File: src/rtl/alu_seq_pkg.sv
// alu_seq_pkg: command codes, FSM states and
// the operand-requirement classifier for alu_seq.
package alu_seq_pkg;

  localparam logic [3:0] A_ADD  = 4'd0;
  localparam logic [3:0] A_SUB  = 4'd1;
  localparam logic [3:0] A_ADDC = 4'd2;
  localparam logic [3:0] A_SUBC = 4'd3;
  localparam logic [3:0] A_INCA = 4'd4;
  localparam logic [3:0] A_DECA = 4'd5;
  localparam logic [3:0] A_INCB = 4'd6;
  localparam logic [3:0] A_DECB = 4'd7;
  localparam logic [3:0] A_CMP  = 4'd8;
  localparam logic [3:0] A_MULI = 4'd9;
  localparam logic [3:0] A_MULS = 4'd10;

  localparam logic [3:0] L_AND  = 4'd0;
  localparam logic [3:0] L_NAND = 4'd1;
  localparam logic [3:0] L_OR   = 4'd2;
  localparam logic [3:0] L_NOR  = 4'd3;
  localparam logic [3:0] L_XOR  = 4'd4;
  localparam logic [3:0] L_XNOR = 4'd5;
  localparam logic [3:0] L_NOTA = 4'd6;
  localparam logic [3:0] L_NOTB = 4'd7;
  localparam logic [3:0] L_SHRA = 4'd8;
  localparam logic [3:0] L_SHLA = 4'd9;
  localparam logic [3:0] L_SHRB = 4'd10;
  localparam logic [3:0] L_SHLB = 4'd11;
  localparam logic [3:0] L_ROL  = 4'd12;
  localparam logic [3:0] L_ROR  = 4'd13;

  typedef enum logic [1:0] {
    S_IDLE  = 2'd0,
    S_WAIT  = 2'd1,
    S_EXEC  = 2'd2,
    S_EXEC2 = 2'd3
  } state_t;

  typedef enum logic [2:0] {
    CL_TWO = 3'd0,
    CL_A   = 3'd1,
    CL_B   = 3'd2,
    CL_MUL = 3'd3,
    CL_BAD = 3'd4
  } op_class_t;

  function automatic op_class_t cmd_class(
    input logic       mode,
    input logic [3:0] cmd
  );
    op_class_t c;
    c = CL_BAD;
    if (mode) begin
      case (cmd)
        A_ADD, A_SUB, A_ADDC,
        A_SUBC, A_CMP:          c = CL_TWO;
        A_INCA, A_DECA:         c = CL_A;
        A_INCB, A_DECB:         c = CL_B;
        A_MULI, A_MULS:         c = CL_MUL;
        default:                c = CL_BAD;
      endcase
    end else begin
      case (cmd)
        L_AND, L_NAND, L_OR,
        L_NOR, L_XOR, L_XNOR,
        L_ROL, L_ROR:           c = CL_TWO;
        L_NOTA, L_SHRA, L_SHLA: c = CL_A;
        L_NOTB, L_SHRB, L_SHLB: c = CL_B;
        default:                c = CL_BAD;
      endcase
    end
    return c;
  endfunction

endpackage

File: src/rtl/alu_seq_core.sv
// alu_core: combinational compute of result and
// flags from the latched command and operands.
module alu_core
  import alu_seq_pkg::*;
#(
  parameter int W = 8
) (
  input  logic           mode_i,
  input  logic           cin_i,
  input  logic [3:0]     cmd_i,
  input  logic [W-1:0]   a_i,
  input  logic [W-1:0]   b_i,
  output logic [2*W-1:0] res_o,
  output logic           cout_o,
  output logic           of_o,
  output logic           g_o,
  output logic           l_o,
  output logic           e_o,
  output logic           err_o
);

  localparam int SW = $clog2(W);
  localparam logic [2*W-1:0] ONE =
    {{(2*W-1){1'b0}}, 1'b1};
  localparam logic [2*W-1:0] M1 =
    {{(W-1){1'b0}}, {(W+1){1'b1}}};

  logic [2*W-1:0] ax, bx, cx;
  logic [2*W-1:0] add_r, sub_r;
  logic [W-1:0]   a_sh, hi, lw;
  logic [SW-1:0]  sh;
  logic [2*W-1:0] dbl;

  assign ax    = {{W{1'b0}}, a_i};
  assign bx    = {{W{1'b0}}, b_i};
  assign cx    = {{(2*W-1){1'b0}}, cin_i};
  assign add_r = ax + bx
               + ((cmd_i == A_ADDC) ? cx : '0);
  assign sub_r = ax - bx
               - ((cmd_i == A_SUBC) ? cx : '0);
  assign a_sh  = a_i << 1;
  assign sh    = b_i[SW-1:0];
  assign hi    = b_i >> SW;

  // decode the command into result and flags
  always_comb begin
    res_o  = '0;
    cout_o = 1'b0;
    of_o   = 1'b0;
    g_o    = 1'b0;
    l_o    = 1'b0;
    e_o    = 1'b0;
    err_o  = 1'b0;
    lw     = '0;
    dbl    = '0;
    if (mode_i) begin
      case (cmd_i)
        A_ADD, A_ADDC: begin
          res_o  = add_r;
          cout_o = add_r[W];
        end
        A_SUB, A_SUBC: begin
          res_o = sub_r;
          of_o  = sub_r[2*W-1];
        end
        A_INCA: res_o = ax + ONE;
        A_DECA: res_o = (ax - ONE) & M1;
        A_INCB: res_o = bx + ONE;
        A_DECB: res_o = (bx - ONE) & M1;
        A_CMP: begin
          e_o = (a_i == b_i);
          g_o = (a_i >  b_i);
          l_o = (a_i <  b_i);
        end
        A_MULI: res_o = (ax + ONE) * (bx + ONE);
        A_MULS: res_o = {{W{1'b0}}, a_sh} * bx;
        default: err_o = 1'b1;
      endcase
    end else begin
      case (cmd_i)
        L_AND:  lw = a_i & b_i;
        L_NAND: lw = ~(a_i & b_i);
        L_OR:   lw = a_i | b_i;
        L_NOR:  lw = ~(a_i | b_i);
        L_XOR:  lw = a_i ^ b_i;
        L_XNOR: lw = ~(a_i ^ b_i);
        L_NOTA: lw = ~a_i;
        L_NOTB: lw = ~b_i;
        L_SHRA: lw = a_i >> 1;
        L_SHLA: lw = a_i << 1;
        L_SHRB: lw = b_i >> 1;
        L_SHLB: lw = b_i << 1;
        L_ROL: begin
          dbl = {a_i, a_i} << sh;
          lw  = dbl[2*W-1:W];
          if (|hi) begin
            lw    = '0;
            err_o = 1'b1;
          end
        end
        L_ROR: begin
          dbl = {a_i, a_i} >> sh;
          lw  = dbl[W-1:0];
          if (|hi) begin
            lw    = '0;
            err_o = 1'b1;
          end
        end
        default: err_o = 1'b1;
      endcase
      res_o = {{W{1'b0}}, lw};
    end
  end

endmodule

File: src/rtl/alu_seq.sv
// alu_seq: registered ALU with operand collection,
// timeout and a two-stage multiply path.
module alu_seq
  import alu_seq_pkg::*;
#(
  parameter int W       = 8,
  parameter int TIMEOUT = 16
) (
  input  logic           clk,
  input  logic           rst,
  input  logic           CE,
  input  logic           MODE,
  input  logic           Cin,
  input  logic [1:0]     IN_valid,
  input  logic [3:0]     CMD,
  input  logic [W-1:0]   OPA,
  input  logic [W-1:0]   OPB,
  output logic           READY,
  output logic           OUT_valid,
  output logic [2*W-1:0] RES,
  output logic           COUT,
  output logic           OF,
  output logic           G,
  output logic           L,
  output logic           E,
  output logic           ERR
);

  localparam int CW = $clog2(TIMEOUT + 1);
  localparam logic [CW-1:0] CNT_LAST =
    CW'(TIMEOUT - 1);

  state_t         state_q, state_d;
  logic [CW-1:0]  cnt_q, cnt_d;
  logic           mode_q, mode_d;
  logic           cin_q, cin_d;
  logic [3:0]     cmd_q, cmd_d;
  logic [W-1:0]   a_q, a_d, b_q, b_d;
  logic           need_b_q, need_b_d;
  logic           miss_q, miss_d;
  logic [2*W-1:0] prod_q, prod_d;
  logic [2*W-1:0] res_q, res_d;
  logic           cout_q, cout_d, of_q, of_d;
  logic           g_q, g_d, l_q, l_d, e_q, e_d;
  logic           err_q, err_d, ov_q, ov_d;

  op_class_t      cls_in, cls_q;
  logic [2*W-1:0] c_res;
  logic           c_cout, c_of, c_g, c_l;
  logic           c_e, c_err;

  alu_core #(.W(W)) u_core (
    .mode_i (mode_q),
    .cin_i  (cin_q),
    .cmd_i  (cmd_q),
    .a_i    (a_q),
    .b_i    (b_q),
    .res_o  (c_res),
    .cout_o (c_cout),
    .of_o   (c_of),
    .g_o    (c_g),
    .l_o    (c_l),
    .e_o    (c_e),
    .err_o  (c_err)
  );

  assign cls_in    = cmd_class(MODE, CMD);
  assign cls_q     = cmd_class(mode_q, cmd_q);
  assign READY     = (state_q == S_IDLE);
  assign OUT_valid = ov_q & CE;
  assign RES       = res_q;
  assign COUT      = cout_q;
  assign OF        = of_q;
  assign G         = g_q;
  assign L         = l_q;
  assign E         = e_q;
  assign ERR       = err_q;

  // next-state: operand collection, timeout, execute
  always_comb begin
    state_d  = state_q;
    cnt_d    = cnt_q;
    mode_d   = mode_q;
    cin_d    = cin_q;
    cmd_d    = cmd_q;
    a_d      = a_q;
    b_d      = b_q;
    need_b_d = need_b_q;
    miss_d   = miss_q;
    prod_d   = prod_q;
    res_d    = res_q;
    cout_d   = cout_q;
    of_d     = of_q;
    g_d      = g_q;
    l_d      = l_q;
    e_d      = e_q;
    err_d    = err_q;
    ov_d     = 1'b0;
    case (state_q)
      S_IDLE: begin
        if (IN_valid != 2'b00) begin
          mode_d  = MODE;
          cin_d   = Cin;
          cmd_d   = CMD;
          cnt_d   = '0;
          miss_d  = 1'b0;
          state_d = S_EXEC;
          if (IN_valid[0]) a_d = OPA;
          if (IN_valid[1]) b_d = OPB;
          if ((cls_in == CL_TWO ||
               cls_in == CL_MUL) &&
              IN_valid != 2'b11) begin
            state_d  = S_WAIT;
            need_b_d = ~IN_valid[1];
          end
          if (cls_in == CL_A && !IN_valid[0])
            miss_d = 1'b1;
          if (cls_in == CL_B && !IN_valid[1])
            miss_d = 1'b1;
        end
      end
      S_WAIT: begin
        if (need_b_q ? IN_valid[1]
                     : IN_valid[0]) begin
          if (need_b_q) b_d = OPB;
          else          a_d = OPA;
          cnt_d   = '0;
          state_d = S_EXEC;
        end else if (cnt_q == CNT_LAST) begin
          cnt_d   = '0;
          res_d   = '0;
          cout_d  = 1'b0;
          of_d    = 1'b0;
          g_d     = 1'b0;
          l_d     = 1'b0;
          e_d     = 1'b0;
          err_d   = 1'b1;
          ov_d    = 1'b1;
          state_d = S_IDLE;
        end else begin
          cnt_d = cnt_q + 1'b1;
        end
      end
      S_EXEC: begin
        if (cls_q == CL_MUL) begin
          prod_d  = c_res;
          state_d = S_EXEC2;
        end else begin
          res_d   = miss_q ? '0 : c_res;
          cout_d  = c_cout & ~miss_q;
          of_d    = c_of   & ~miss_q;
          g_d     = c_g    & ~miss_q;
          l_d     = c_l    & ~miss_q;
          e_d     = c_e    & ~miss_q;
          err_d   = c_err  |  miss_q;
          ov_d    = 1'b1;
          state_d = S_IDLE;
        end
      end
      default: begin
        res_d   = prod_q;
        cout_d  = 1'b0;
        of_d    = 1'b0;
        g_d     = 1'b0;
        l_d     = 1'b0;
        e_d     = 1'b0;
        err_d   = 1'b0;
        ov_d    = 1'b1;
        state_d = S_IDLE;
      end
    endcase
  end

  // state update; reset wins, CE=0 freezes all
  always_ff @(posedge clk) begin
    if (rst) begin
      state_q  <= S_IDLE;
      cnt_q    <= '0;
      mode_q   <= 1'b0;
      cin_q    <= 1'b0;
      cmd_q    <= '0;
      a_q      <= '0;
      b_q      <= '0;
      need_b_q <= 1'b0;
      miss_q   <= 1'b0;
      prod_q   <= '0;
      res_q    <= '0;
      cout_q   <= 1'b0;
      of_q     <= 1'b0;
      g_q      <= 1'b0;
      l_q      <= 1'b0;
      e_q      <= 1'b0;
      err_q    <= 1'b0;
      ov_q     <= 1'b0;
    end else if (CE) begin
      state_q  <= state_d;
      cnt_q    <= cnt_d;
      mode_q   <= mode_d;
      cin_q    <= cin_d;
      cmd_q    <= cmd_d;
      a_q      <= a_d;
      b_q      <= b_d;
      need_b_q <= need_b_d;
      miss_q   <= miss_d;
      prod_q   <= prod_d;
      res_q    <= res_d;
      cout_q   <= cout_d;
      of_q     <= of_d;
      g_q      <= g_d;
      l_q      <= l_d;
      e_q      <= e_d;
      err_q    <= err_d;
      ov_q     <= ov_d;
    end
  end

endmodule

File: config.mk
export PLATFORM = ihp-sg13g2
export DESIGN_NAME = alu_seq
export DESIGN_NICKNAME = d
export VERILOG_FILES = /design/src/rtl/alu_seq_pkg.sv /design/src/rtl/alu_seq_core.sv /design/src/rtl/alu_seq.sv
export SDC_FILE = /design/constraint.sdc
export NUM_CORES = 1
export LEC_CHECK = 0
export BUFFER_PORTS_ARGS = -buffer_cell sg13g2_buf_2
export CORE_MARGIN = 20
export CORE_UTILIZATION = 50
export DETAILED_ROUTE_END_ITERATION = 16
export PLACE_DENSITY = 0.72
export SYNTH_ARGS = -nofsm -noshare
export SYNTH_HDL_FRONTEND = slang
export SYNTH_HIERARCHICAL = 1
export SYNTH_SLANG_ARGS = --single-unit
File: constraint.sdc
create_clock -name clk -period 3.8 [get_ports clk]
set_clock_uncertainty 0.2 [all_clocks]
set_input_delay 0.19 -clock clk [delete_from_list [all_inputs] [get_ports clk]]
set_output_delay 0.19 -clock clk [all_outputs]
set_load 0.005 [all_outputs]
### After elaboration in Yosys (flattened, before gate mapping)

Memories as Yosys holds them, arrays and structs flattened. A register that Yosys moved wholly into a read port is not among the register bits.
Index checks and enable logic that the tools add are counted.
W data, S select, Z words.

* register bits after elaboration: 70
* ROM bits: 192
* output and inout bits: 24
* logic and storage cells: 187
* memories kept: 4

Memories
* (no name shown): words 16, width 3, read ports 1, clocked after Yosys merged registers in 1, wr ports 0, line alu_seq_pkg.sv:54 `case (cmd)`
* (no name shown): words 16, width 3, read ports 1, clocked after Yosys merged registers in 1, wr ports 0, line alu_seq_pkg.sv:63 `case (cmd)`
* (no name shown): words 16, width 3, read ports 1, clocked after Yosys merged registers in 0, wr ports 0, line alu_seq_pkg.sv:54
* (no name shown): words 16, width 3, read ports 1, clocked after Yosys merged registers in 0, wr ports 0, line alu_seq_pkg.sv:63

* add/sub/neg operators: 9
* multiply operators: 2
* order comparisons: 2
* equality and inequality tests: 32
* shifts and indexed selects: 2
* mux-type cells: 75
* bitwise logic cells: 18
* reduce and logical (&&, ||, !) cells: 25

Operators with widths (count)
* $pmux W16 S8: 1
* $pmux W8 S14: 1
* $mux W16: 5
* $mux W8: 10
* $pmux W16 S3: 1
* $not A8 Y8: 5
* $pmux W8 S2: 2
* $mux W1: 31
* $eq A4 B4 Y1 const B: 6
* $pmux W1 S3: 7
* $add A8 B1 Y9 const B: 2
* $ne A2 B2 Y1 const B: 9
* $sub A8 B1 Y9 const B: 2
* $add A16 B16 Y16: 1
* $eq A4 B3 Y1 const B: 4
* $mul A16 B16 Y16: 1
* $mux W4: 4
* $shl A16 B3 Y16: 1
* $shr A16 B3 Y8: 1
* $sub A16 B16 Y16: 1
* $mul A7 B8 Y15: 1
* $mux W5: 3
* $reduce_and A3 Y1: 4
* $reduce_and A6 Y1: 2
* 39 further kinds: 60

### Depth between registers and ports, before layout

Gate-level depths: netlist (run 1).

* word-level depth: 8
* gate-level depth with buffers: 28

### By module

The synthesis (run 1) kept the hierarchy.

By module, submodules not included
* alu_core: times used 1, cells an instance 1854, area each 18088.8 µm², sequential area each 0.0 µm²
* alu_seq: times used 1, cells an instance 408, area each 7209.7 µm², sequential area each 3723.1 µm²

### Worst setup path after synthesis (run 1)

No wires, ideal clock.

* path kind: reg2reg
* start: reg a_q[3]
* end: reg res_q[15], in the netlist RES[15]
* library setup time: 0.126 ns
* data arrival time: 3.130 ns
* required time: 3.474 ns
* path slack: 0.344 ns
* stages on the path, launching flop included: 28
* period minus slack after synthesis: 3.456 ns
* cell sequence: dfrbpq_1 buf_8 and4_1 buf_4 buf_2 nand2b_1 a221oi_1 and4_1 buf_1 a21oi_1 or3_1 a21o_1 buf_1 and4_1 nor4_1 and3_1 buf_1 a221oi_1 or3_1 a221oi_1 buf_4 a21oi_2 nor2_2 nand4_1 a21oi_1 a22oi_1 or3_1 a21oi_1

* cells in the longest elaborated chain, start to end: 7
* elaborated cells between the ends (all ways): 12
* those cells by class: add/sub (5); mul (2); mux (5)

RTL lines
* start: declaration: line alu_seq.sv:38 `logic [W-1:0] a_q, a_d, b_q, b_d;`
* start signal: assignment: line alu_seq.sv:182 `a_q <= '0;`
* start signal: assignment: line alu_seq.sv:201 `a_q <= a_d;`
* $add A8 B1 Y9 (tied with other cells): line alu_seq_core.sv:75 `A_MULI: res_o = (ax + ONE) * (bx + ONE);`
* $mul A16 B16 Y16 (tied with other cells): line alu_seq_core.sv:75
* $pmux W16 S8 *: line alu_seq_core.sv:57 `case (cmd_i)`
* $mux W16 *: line alu_seq_core.sv:56 `if (mode_i) begin`
* net c_res[15]: line alu_seq.sv:48 `logic [2*W-1:0] c_res;`
* $mux W16 *: line alu_seq.sv:149 `res_d = miss_q ? '0 : c_res;`
* $mux W16 *: line alu_seq.sv:145 `if (cls_q == CL_MUL) begin`
* $pmux W16 S3 *: line alu_seq.sv:99 `case (state_q)`
* end signal: assignment: line alu_seq.sv:206 `res_q <= res_d;`
* end: declaration: line alu_seq.sv:42 `logic [2*W-1:0] res_q, res_d;`

Mark *: on every way through the listed nets, which the timed path passes. The rest lies on a longest branch. The select of a mux whose other input is x is not followed.
A chain may end at the register's enable or synchronous reset.

### Worst setup path after layout (run 1)

* start: reg a_q[1]
* end: reg res_q[12], in the netlist RES[12]

The elaborated chain is that of the path after synthesis.

==> results.md, run 1 <==
- Starting density of the core: between 50 and 60%
- Clk Latency, worst-skew pair: roughly 0.3 ns
- Hold Path Cell Cnt: 4
- Slowest cell on the critical path: and4_2
- DIE WIDTH: approximately 260 µm
- Most frequent CP cell: buf_1
- DR iter-0 viols: roughly 1,600
- # diodes: 0
- Dominant cell type by area after synthesis: dfrbpq_1
- Final Hold Viols: 0
- Largest cells by area after synthesis: dfrbpq_1 (15%), o21ai_1 (9.0%), xnor2_1 (8.6%)
- # setup viols final: 6
- Fin worst setup slack: -0.0686 ns
- Yosys warns: 4
- Worst-margin pin slew: between 0.7 and 0.8 ns
- Worst slew margin: between 70 and 80%
- Fin Hold WS: 0.0422 ns
- Core box area: between 40,000 and 50,000 µm²
- Final design utilization: ~59%
- Total grt overflow: 0
- Layout net count: around 2,700
- Drt wl/cell: between 20 and 30 µm
- CTS H-Tree Depth: 4
- Yosys reg bits: 76
- 1st-pass router iterations: 5
- IO buf count: 50
- Root Driver: buf_8
- Max-fanout violation count: 1
- Crit share post-route: 102%
- Most used flip-flop cell after synthesis: dfrbpq_1
- Final min period: ~3.9 ns
- Via count of the first global-routing pass: 16,500
- Layout cell share with drive strength beyond 1: just over 9%
- Die area: around 70,000 µm²
- Cell Rows: 58
- Post-synth top area share: approximately 15%
- Critical-path maximum fanout: 7
- RSZ-0062 raised after global routing: true
- Fillers: ~2,800
- Startpoint types: flip-flop
- First-pass GRT wire length: 108,000 µm
- Vias/cell: 6.88
- Antenna viol nets, final: 0
- Clock tree from TritonCTS: done
- DR DRC count: 0
- IO Count: 51
- Leakage power: 1410 nW
- Post-synthesis sequential area ratio: 14.7%
- GPL Wtd Cong: a little over 0.6
- Pwr/cell area: around 98 nW/µm²
- Maximum VDD drop: 0.00898 V
- Pins Over Slew Limit: 0
- Cells after Synth: 2,262
- CP peak stage delay: around 0.26 ns
- Die Ht: 265 µm
- Hold/Removal Path Class: input pin to flip-flop
- Avg Cell Area, Syn: ~11 µm²
- Clk buf depth: 2
- Final WL: 71,500 µm
- Clock Pin Slew Worst Setup and Hold Paths: around 0.03 ns
- Placed wire-length estimate: approximately 57,000 µm
- Inst Count DP: around 2,500
- TAP cells: 0
- Distinct cells, synth: 40
- Outcome: finished with violations
- CTS Buf Count: 17
- Total track usage: about an eighth
- Routed vias: 18,100
- Worst EP required: 3.78 ns
- Max Cap Viol: 0
- Worst Path Class, Setup: flip-flop to flip-flop
- Peak Freq: about 260 MHz
- Cell Area, Synth: 25,300 µm²
- Initial antenna violation count: 0
- Flop2flop setup slack: -0.07 ns
- TritonCTS Sinks: between 70 and 80
- Area occupied by multi-input gates: 18,900 µm²
- Area grow syn2layout: 14.4%
- Finished Layout Cells: between 2,000 and 3,000
- Crit path DAT: roughly 3.9 ns
- R2r worst-path depth: 29
- Crit. End Element: flip-flop
- Failing checks: max-fanout violations, negative setup slack
- Largest net degree at the start of global routing: 17
- Register area: approximately 3700 µm²
## cell families after synthesis
logic type	count (synthesis)	share of synthesized area (%)
and+or+nand+nor	963	32.8
xor gates and xnor gates	193	11.1
muxes	59	4.31
AOI/OAI and AO/OA	640	25.6
other	1	0.0287
buffers and inverters	330	11.4
DFF	76	14.7
## flip-flops by register name, indices dropped and copies added (netlist names), 2 cells and up, named ones only
name     cells
RES         16
prod_q      16
a_q          8
b_q          8
cnt_q        5
cmd_q        4
state_q      2
## critical path, delay by kind of cell (launching register included)
kind,cells,cell delay (ns)
DFF,1,0.19
xor gates and xnor gates,2,0.22
and+or+nand+nor,9,1.35
AOI/OAI and AO/OA,7,0.76
buffers and inverters,11,1.03
## through the flow
stage | power, W | cell area [µm²] | TNS [ns] | worst slack [ns]
after detailed placement | 0.00183 | 26500 | -1.14 | -0.190
after floorplan | 0.00166 | 25800 | 0 | 0.344
final | 0.00283 | 29000 | -0.267 | -0.0686
after global routing | 0.00294 | 29000 | -2.73 | -0.333
after global placement | 0.00182 | 26500 | -0.365 | -0.0965
after CTS | 0.00278 | 27900 | 0 | 0.000815
## final timing paths
check,from,end
hold reg to reg,cnt_q[4],cnt_q[4]
setup reg to reg,a_q[1],RES[12]
hold / removal,CMD[2],cmd_q[2]
setup / recovery,a_q[1],RES[12]
## cell type report
class	instances	area share, %
multi-input cells	1855	65.4
repair buffers	536	15.9
flip-flops and latches	76	12.9
clock buffers	17	2.59
tie cells	76	1.91
inverters	64	1.21
clock inverters	4	0.0752
## cells in the final DEF (no fill, tap or decap), drive strengths merged, types with 43 or more instances in the layout
master	instances
buf	528
nand2	275
o21ai	251
nor2	211
a21oi	198
xnor2	150
a22oi	87
nand3	85
tiehi	76
dfrbpq	76
inv	68
and2	67
a221oi	62
nor3	62
nand2b	60
mux2	58
xor2	43
nor2b	43
## metal layers
| layer | vias to the layer above | track usage, % | routed length (µm) | part of all wire, % |
|---|---|---|---|---|
| Metal1 | 8493 | - | - | - |
| Metal2 | 8202 | 31.0 | 31100 | 43 |
| Metal4 | 83 | 1.73 | 9400 | 13 |
| Metal3 | 1312 | 19.9 | 30400 | 43 |
| Metal5 | - | 0.0841 | 608 | 0.85 |
## synthesized netlist by cell type, types with 2 or more instances
cell type and number:
a21o_1 42, a21oi_1 194, a21oi_2 4, a221oi_1 62
a22oi_1 87, and2_1 67, and3_1 17, and3_2 2
and4_1 11, buf_1 168, buf_2 53, buf_4 26
buf_8 18, dfrbpq_1 76, inv_1 64, mux2_1 58
nand2_1 274, nand2b_1 59, nand3_1 85, nand3b_1 12
nand4_1 24, nor2_1 204, nor2_2 7, nor2b_1 39
nor2b_2 4, nor3_1 61, nor4_1 31, o21ai_1 251
or2_1 33, or3_1 25, or4_1 4, xnor2_1 150
xor2_1 43
## power by group
part | internal, W | switching, W
clock network | 0.000633 | 0.000291
logic | 0.000288 | 0.000493
registers | 0.00111 | 0.0000163
total | 0.00203 | 0.000800
## repair_timing
| item | in CTS | in global routing |
|---|---|---|
| setup buffers | 19 | 82 |
| hold buffers | 25 | 0 |
| hold endpoints to repair | 33 | 0 |
| resized for setup | 25 | 100 |
| pin swaps | 19 | 91 |
| endpoints found under the setup margin | 9 | 17 |
No activity file was read; power rests on OpenSTA's default activity.
==> run 2, diff against run 1 <==
--- a/config.mk
+++ b/config.mk
@@ -6,6 +6,7 @@
 export NUM_CORES = 1
 export LEC_CHECK = 0
 export BUFFER_PORTS_ARGS = -buffer_cell sg13g2_buf_2
+export CORE_ASPECT_RATIO = 0.7
 export CORE_MARGIN = 20
 export CORE_UTILIZATION = 50
 export DETAILED_ROUTE_END_ITERATION = 16
==> run 2 against run 1 <==
The run still ends with max-fanout violations, negative setup slack unresolved; final cell count grew 1.1%; core utilization is essentially flat; clock power fell by 1%; non-clock buffer count is 30 higher; sequential share of layout area shrank 0.11 points; first-iteration DRC count increased by 3.3%; worst setup slack lost 0.096 ns; global-route usage up 0.43 points; sequential power about the same; via count is 0.44% higher; largest cell class unchanged; largest power group unchanged.
==> results.md, run 2 (synthesis results as in run 1) <==
- Outcome: finished with violations (unchanged)
- Failing checks: max-fanout violations, negative setup slack (unchanged)
- Total track usage: 13.3% (was 12.9%)
- Global routing's busiest layer: Metal2 (unchanged)
- Metal3 wire length: 36,100 µm (was 30,400 µm)
- IO Count: 51 (unchanged)
- 1st-pass router iterations: 5 (unchanged)
- Maximum VDD drop: 0.00638 V (was 0.00898 V)
- Die area: 70,500 µm² (was 70,200 µm²)
- Layout cell share with drive strength beyond 1: 9.18% (was 9.25%)
- DP Worst Slack: -0.216 ns (was -0.190 ns)
- First-pass GRT wire length: 111,000 µm (was 108,000 µm)
- Total grt overflow: 0 (unchanged)
- Worst-margin pin slew: 0.659 ns (was 0.746 ns)
- Clk Latency, worst-skew pair: 0.31 ns (was 0.30 ns)
- Global Route Metal4 Usage: 0.873% (was 1.73%)
- Commonest non-fill, non-tap cell in the layout: buf_1 (unchanged)
- Wire length on Metal4: 7160 µm (was 9400 µm)
- Fin worst setup slack: -0.165 ns (was -0.0686 ns)
- Pwr Total: 0.00287 W (was 0.00283 W)
- Final WL: 75,000 µm (was 71,500 µm)
- Antenna viol nets, final: 0 (unchanged)
- Global Route Metal2 Usage: 27.0% (was 31.0%)
- Final Hold Viols: 0 (unchanged)
- Core box area: 49,700 µm² (was 49,300 µm²)
- Most frequent cells in the layout: buf_1 (389), nand2_1 (268), o21ai_1 (251) (was buf_1 (363), nand2_1 (269), o21ai_1 (251))
- Starting density of the core: 50.9% (was 51.4%)
- Via count of the first global-routing pass: 17,200 (was 16,500)
- Slowest cell on the critical path: dfrbpq_2 (was and4_2)
- Crit path DAT: 3.93 ns (was 3.85 ns)
- CP peak stage delay: 0.23 ns (was 0.26 ns)
- Vias/cell: 6.84 (was 6.88)
- Hold/Removal Path Class: input pin to flip-flop (unchanged)
- Routed vias: 18,200 (was 18,100)
- Metal3 Usage GRT: 24.2% (was 19.9%)
- Die Ht: 228 µm (was 265 µm)
- # setup viols final: 11 (was 6)
- Startpoint types: flip-flop (unchanged)
- DIE WIDTH: 309 µm (was 265 µm)
- CTS H-Tree Depth: 4 (unchanged)
- IO buf count: 50 (unchanged)
- Crit. End Element: flip-flop (unchanged)
- Max-fanout violation count: 1 (unchanged)
- Critical-path maximum fanout: 7 (unchanged)
- Area grow syn2layout: 15.5% (was 14.4%)
- # diodes: 0 (unchanged)
- Root Driver: buf_8 (unchanged)
- Worst EP required: 3.77 ns (was 3.78 ns)
- TritonCTS Sinks: 76 (unchanged)
- TAP cells: 0 (unchanged)
- Leakage power: 1420 nW (was 1410 nW)
- CTS Buf Count: 17 (unchanged)
- Metal2 Routed Length: 29,700 µm (was 31,100 µm)
- Fillers: 2,864 (was 2,847)
- Crit share post-route: 104% (was 102%)
- Worst slew margin: 73.7% (was 70.3%)
- Clock tree from TritonCTS: done (unchanged)
- Peak Freq: 252 MHz (was 258 MHz)
- Final min period: 3.96 ns (was 3.87 ns)
- Worst Path Class, Setup: flip-flop to flip-flop (unchanged)
- Drt wl/cell: 28.2 µm (was 27.2 µm)
- Most frequent CP cell: buf_1 (unchanged)
- Cell Rows: 49 (was 58)
- Initial antenna violation count: 0 (unchanged)
- Largest net degree at the start of global routing: 17 (unchanged)
- Placed wire-length estimate: 59,900 µm (was 57,000 µm)
- Pins Over Slew Limit: 0 (unchanged)
- Layout net count: 2,683 (was 2,653)
- Clock Pin Slew Worst Setup and Hold Paths: 0.03 ns (about the same)
- RSZ-0062 raised after global routing: true (unchanged)
- DR iter-0 viols: 1,624 (was 1,572)
- Pwr/cell area: 98.4 nW/µm² (was 97.9 nW/µm²)
- Max Cap Viol: 0 (unchanged)
- Setup TNS: -1.20 ns (was -0.267 ns)
- GPL Wtd Cong: 0.643 (was 0.609)
- DR DRC count: 0 (unchanged)
- Clk buf depth: 2 (unchanged)
-- run 2: cell count changes in the layout (fill, tap and decap cells not counted), moves of 4 or more --
cell | before | now
a21oi_2 | 14 | 10
buf_8 | 9 | 17
a21oi_1 | 184 | 188
buf_4 | 20 | 15
buf_1 | 363 | 389
-- run 2: through the flow --
step,cell area [µm²],util (%),hold WS [ns],std cells
2_1_floorplan,25800,-,0.0556,2337
3_3_place_gp,26700,53.7,0.0704,2506
3_5_place_dp,26700,53.7,0.0727,2506
4_1_cts,28200,56.8,0.00106,2593
5_1_grt,29200,58.8,0.00162,2658
6_report,29200,58.8,0.0483,2658
-- run 2: timing repair --
action,CTS,global route
resized for setup,20,107
setup buffers,43,71
endpoints found under the hold margin,31,1
pin swaps,18,76
hold buffers,23,1
endpoints found under the setup margin,9,19
-- run 2: path summary, 6_finish.rpt --
kind | from | to | slack (ns) | cells after the start
worst min register to register | cnt_q[4] | cnt_q[4] | 0.08 | 2
worst min-delay path | CE | ov_q | 0.05 | 5
worst max register to register | b_q[1] | RES[6] | -0.16 | 31
worst max-delay path | b_q[1] | RES[6] | -0.16 | 31
-- run 2: layout make-up --
| class | count | area (µm²) | area share, % |
|---|---|---|---|
| clock inverters | 4 | 21.8 | 0.0745 |
| inverters | 64 | 356 | 1.22 |
| repair buffers | 566 | 4920 | 16.8 |
| clock buffers | 17 | 749 | 2.56 |
| tie cells | 76 | 552 | 1.89 |
| flip-flops and latches | 76 | 3740 | 12.8 |
| multi-input cells | 1855 | 18900 | 64.6 |
-- run 2: routing by layer --
layer / vias to the layer above / part of all wire (%)
Metal5: - / 2.7
Metal4: 139 / 9.5
Metal3: 1325 / 48
Metal2: 8156 / 40
Metal1: 8549 / -
-- run 2: power breakdown --
part / switching, W / internal [W] / total [W]
logic: 0.000518 / 0.000311 / 0.000829
registers: 0.0000178 / 0.00111 / 0.00113
clock network: 0.000282 / 0.000634 / 0.000916
-- run 2: worst max-delay path: cells and delay by family (launching register included) --
family	cells	cell delay (ns)
simple gates	4	0.52
flops	1	0.23
compound gates	8	1.13
mux	1	0.18
xor+xnor	2	0.20
buf+inv	16	1.31
==> run 3, diff against run 2 <==
--- a/config.mk
+++ b/config.mk
@@ -8,9 +8,9 @@
 export BUFFER_PORTS_ARGS = -buffer_cell sg13g2_buf_2
 export CORE_ASPECT_RATIO = 0.7
 export CORE_MARGIN = 20
-export CORE_UTILIZATION = 50
+export CORE_UTILIZATION = 40
 export DETAILED_ROUTE_END_ITERATION = 16
-export PLACE_DENSITY = 0.72
+export PLACE_DENSITY = 0.61
 export SYNTH_ARGS = -nofsm -noshare
 export SYNTH_HDL_FRONTEND = slang
 export SYNTH_HIERARCHICAL = 1
==> constraint.sdc (replaced) <==
create_clock -name clk -period 3.8 [get_ports clk]
set_clock_uncertainty 0.2 [all_clocks]
set_input_delay 0.19 -clock clk [delete_from_list [all_inputs] [get_ports clk]]
set_output_delay 0.19 -clock clk [all_outputs]
set_load 0.1 [all_outputs]
==> run 3 against run 2 <==
The flow finishes with violations (max-fanout violations); clock power rose by 2%; hold slack improved by 0.035 ns; non-clock buffer count grew 20; flip-flop and latch count unchanged; total power grew 0.33%; wire length rose by 2.3%; core utilization decreased by 11 points; final area rose by 1.2%; global-route usage decreased by 2.0 points; register-to-register slack better by 0.20 ns; fmax grew 5.2%; die area grew 21%; critical endpoint is now RES[15].
==> results.md, run 3 (synthesis results as in run 1) <==
- Outcome: finished with violations (unchanged)
- Failing checks: max-fanout violations (was max-fanout violations, negative setup slack)
- DR iter-0 viols: 1,338 (was 1,624)
- TritonCTS Sinks: 76 (unchanged)
- CTS H-Tree Depth: 4 (unchanged)
- Clock Pin Slew Worst Setup and Hold Paths: 0.03 ns (about the same)
- IO buf count: 50 (unchanged)
- Layout net count: 2,703 (was 2,683)
- Drt wl/cell: 28.7 µm (was 28.2 µm)
- Vias/cell: 6.59 (was 6.84)
- Clock tree from TritonCTS: done (unchanged)
- Die Ht: 250 µm (was 228 µm)
- Pwr/cell area: 97.6 nW/µm² (was 98.4 nW/µm²)
- Starting density of the core: 41.3% (was 50.9%)
- IO Count: 51 (unchanged)
- Peak Freq: 265 MHz (was 252 MHz)
- Largest net degree at the start of global routing: 17 (unchanged)
- Via count of the first global-routing pass: 17,200 (about the same)
- Final min period: 3.77 ns (was 3.96 ns)
- GPL Wtd Cong: 0.592 (was 0.643)
- Fin Hold WS: 0.0834 ns (was 0.0483 ns)
- Max Cap Viol: 0 (unchanged)
- Metal3 wire length: 39,800 µm (was 36,100 µm)
- Crit share post-route: 99.2% (was 104%)
- 1st-pass router iterations: 5 (unchanged)
- Total track usage: 11.3% (was 13.3%)
- Total grt overflow: 0 (unchanged)
- Pins Over Slew Limit: 0 (unchanged)
- Final WL: 76,800 µm (was 75,000 µm)
- Worst-margin pin slew: 0.725 ns (was 0.659 ns)
- Clk Latency, worst-skew pair: 0.23 ns (was 0.31 ns)
- Worst EP required: 3.69 ns (was 3.77 ns)
- Initial antenna violation count: 0 (unchanged)
- Placed wire-length estimate: 63,100 µm (was 59,900 µm)
- DR DRC count: 0 (unchanged)
- RSZ-0062 raised after global routing: true (unchanged)
- First-pass GRT wire length: 115,000 µm (was 111,000 µm)
- Clk buf depth: 2 (unchanged)
- Commonest non-fill, non-tap cell in the layout: buf_1 (unchanged)
- # diodes: 0 (unchanged)
- Inst Count DP: 2,546 (was 2,506)
- Leakage power: 2100 nW (was 1420 nW)
- Worst slew margin: 71.1% (was 73.7%)
- Finished Layout Cells: 2,678 (was 2,658)
- Area grow syn2layout: 16.8% (was 15.5%)
- Final Hold Viols: 0 (unchanged)
- Startpoint types: flip-flop (unchanged)
- DIE WIDTH: 341 µm (was 309 µm)
- Antenna viol nets, final: 0 (unchanged)
- Core box area: 61,200 µm² (was 49,700 µm²)
- Die area: 85,300 µm² (was 70,500 µm²)
- Root Driver: buf_16 (was buf_8)
- CTS Buf Count: 17 (unchanged)
- Layout cell share with drive strength beyond 1: 10.5% (was 9.18%)
- Crit path DAT: 3.66 ns (was 3.93 ns)
- Most frequent cells in the layout: buf_1 (402), nand2_1 (264), o21ai_1 (251) (was buf_1 (389), nand2_1 (268), o21ai_1 (251))
- Fillers: 3,890 (was 2,864)
- Maximum VDD drop: 0.00659 V (was 0.00638 V)
- Crit. End Element: flip-flop (unchanged)
- Critical-path maximum fanout: 8 (was 7)
- # setup viols final: 0 (was 11)
- TAP cells: 0 (unchanged)
- Cell Rows: 54 (was 49)
- Metal2 Routed Length: 31,300 µm (was 29,700 µm)
- Wire length on Metal4: 4490 µm (was 7160 µm)
- Routed vias: 17,600 (was 18,200)
- Worst Path Class, Setup: flip-flop to flip-flop (unchanged)
- Max-fanout violation count: 1 (unchanged)
- Hold/Removal Path Class: flip-flop to flip-flop (was input pin to flip-flop)
run 3: repair_timing:
item,in CTS,in global routing
pin swaps,22,82
hold buffers,22,0
gates resized for setup,25,140
setup buffers,30,61
endpoints found under the hold margin,20,0
setup endpoints to repair,9,15
run 3: final cells by class:
cell class / count / area [µm²] / area share, %
clock buffer: 17 / 771 / 2.61
clock inverter: 4 / 21.8 / 0.0737
inverter: 64 / 361 / 1.22
multi-input combinational: 1855 / 19000 / 64.3
sequential: 76 / 3740 / 12.7
tie: 76 / 552 / 1.87
timing repair buffer: 586 / 5110 / 17.3
run 3: critical path: stages, from the launching register on:
cell and delay [ns]:
dfrbpq_1 0.20, buf_8 0.10, and4_2 0.24, buf_1 0.10, nand3_1 0.14, nand2_1 0.09, a221oi_1 0.08, a221oi_1 0.18
buf_2 0.16, or3_1 0.11, nand3_1 0.18, and4_1 0.15, nor4_2 0.14, and3_1 0.15, buf_2 0.09, nor2_2 0.03
or3_1 0.16, a221oi_1 0.22, buf_2 0.16, a21oi_2 0.07, nor2_2 0.07, nand4_1 0.15, a21oi_2 0.11, a22oi_1 0.09
or3_1 0.17, a21oi_2 0.07
run 3: per-layer routing:
metal	track usage (%)	vias to the layer above	share of wire (%)
Metal1	-	8589	-
Metal3	21.8	866	52
Metal2	22.9	8110	41
Metal4	0.217	73	5.8
Metal5	0.357	-	1.6
run 3: path summary, 6_finish.rpt:
kind,startpoint,to,slack (ns),cells past startpoint
setup / recovery,a_q[3],RES[15],0.03,25
hold / removal,cnt_q[4],cnt_q[4],0.08,2
setup reg to reg,a_q[3],RES[15],0.03,25
hold reg to reg,cnt_q[4],cnt_q[4],0.08,2
run 3: metrics by stage:
| stage | utilization (%) | power (W) | area (µm²) | setup TNS, ns | setup WS (ns) |
|---|---|---|---|---|---|
| floorplan | - | 0.00167 | 25800 | 0 | 0.344 |
| global placement | 44.1 | 0.00185 | 27000 | -0.298 | -0.0968 |
| detailed placement | 44.1 | 0.00186 | 27000 | -0.384 | -0.0916 |
| CTS | 46.4 | 0.00283 | 28400 | 0 | 0.00141 |
| global route | 48.3 | 0.00299 | 29600 | -1.41 | -0.187 |
| finish | 48.3 | 0.00288 | 29600 | 0 | 0.0321 |
run 3: where the power goes:
part	internal [W]	switching, W
Clock	0.000647	0.000286
Sequential	0.00111	0.0000195
Combinational	0.000295	0.000521
Total	0.00206	0.000826
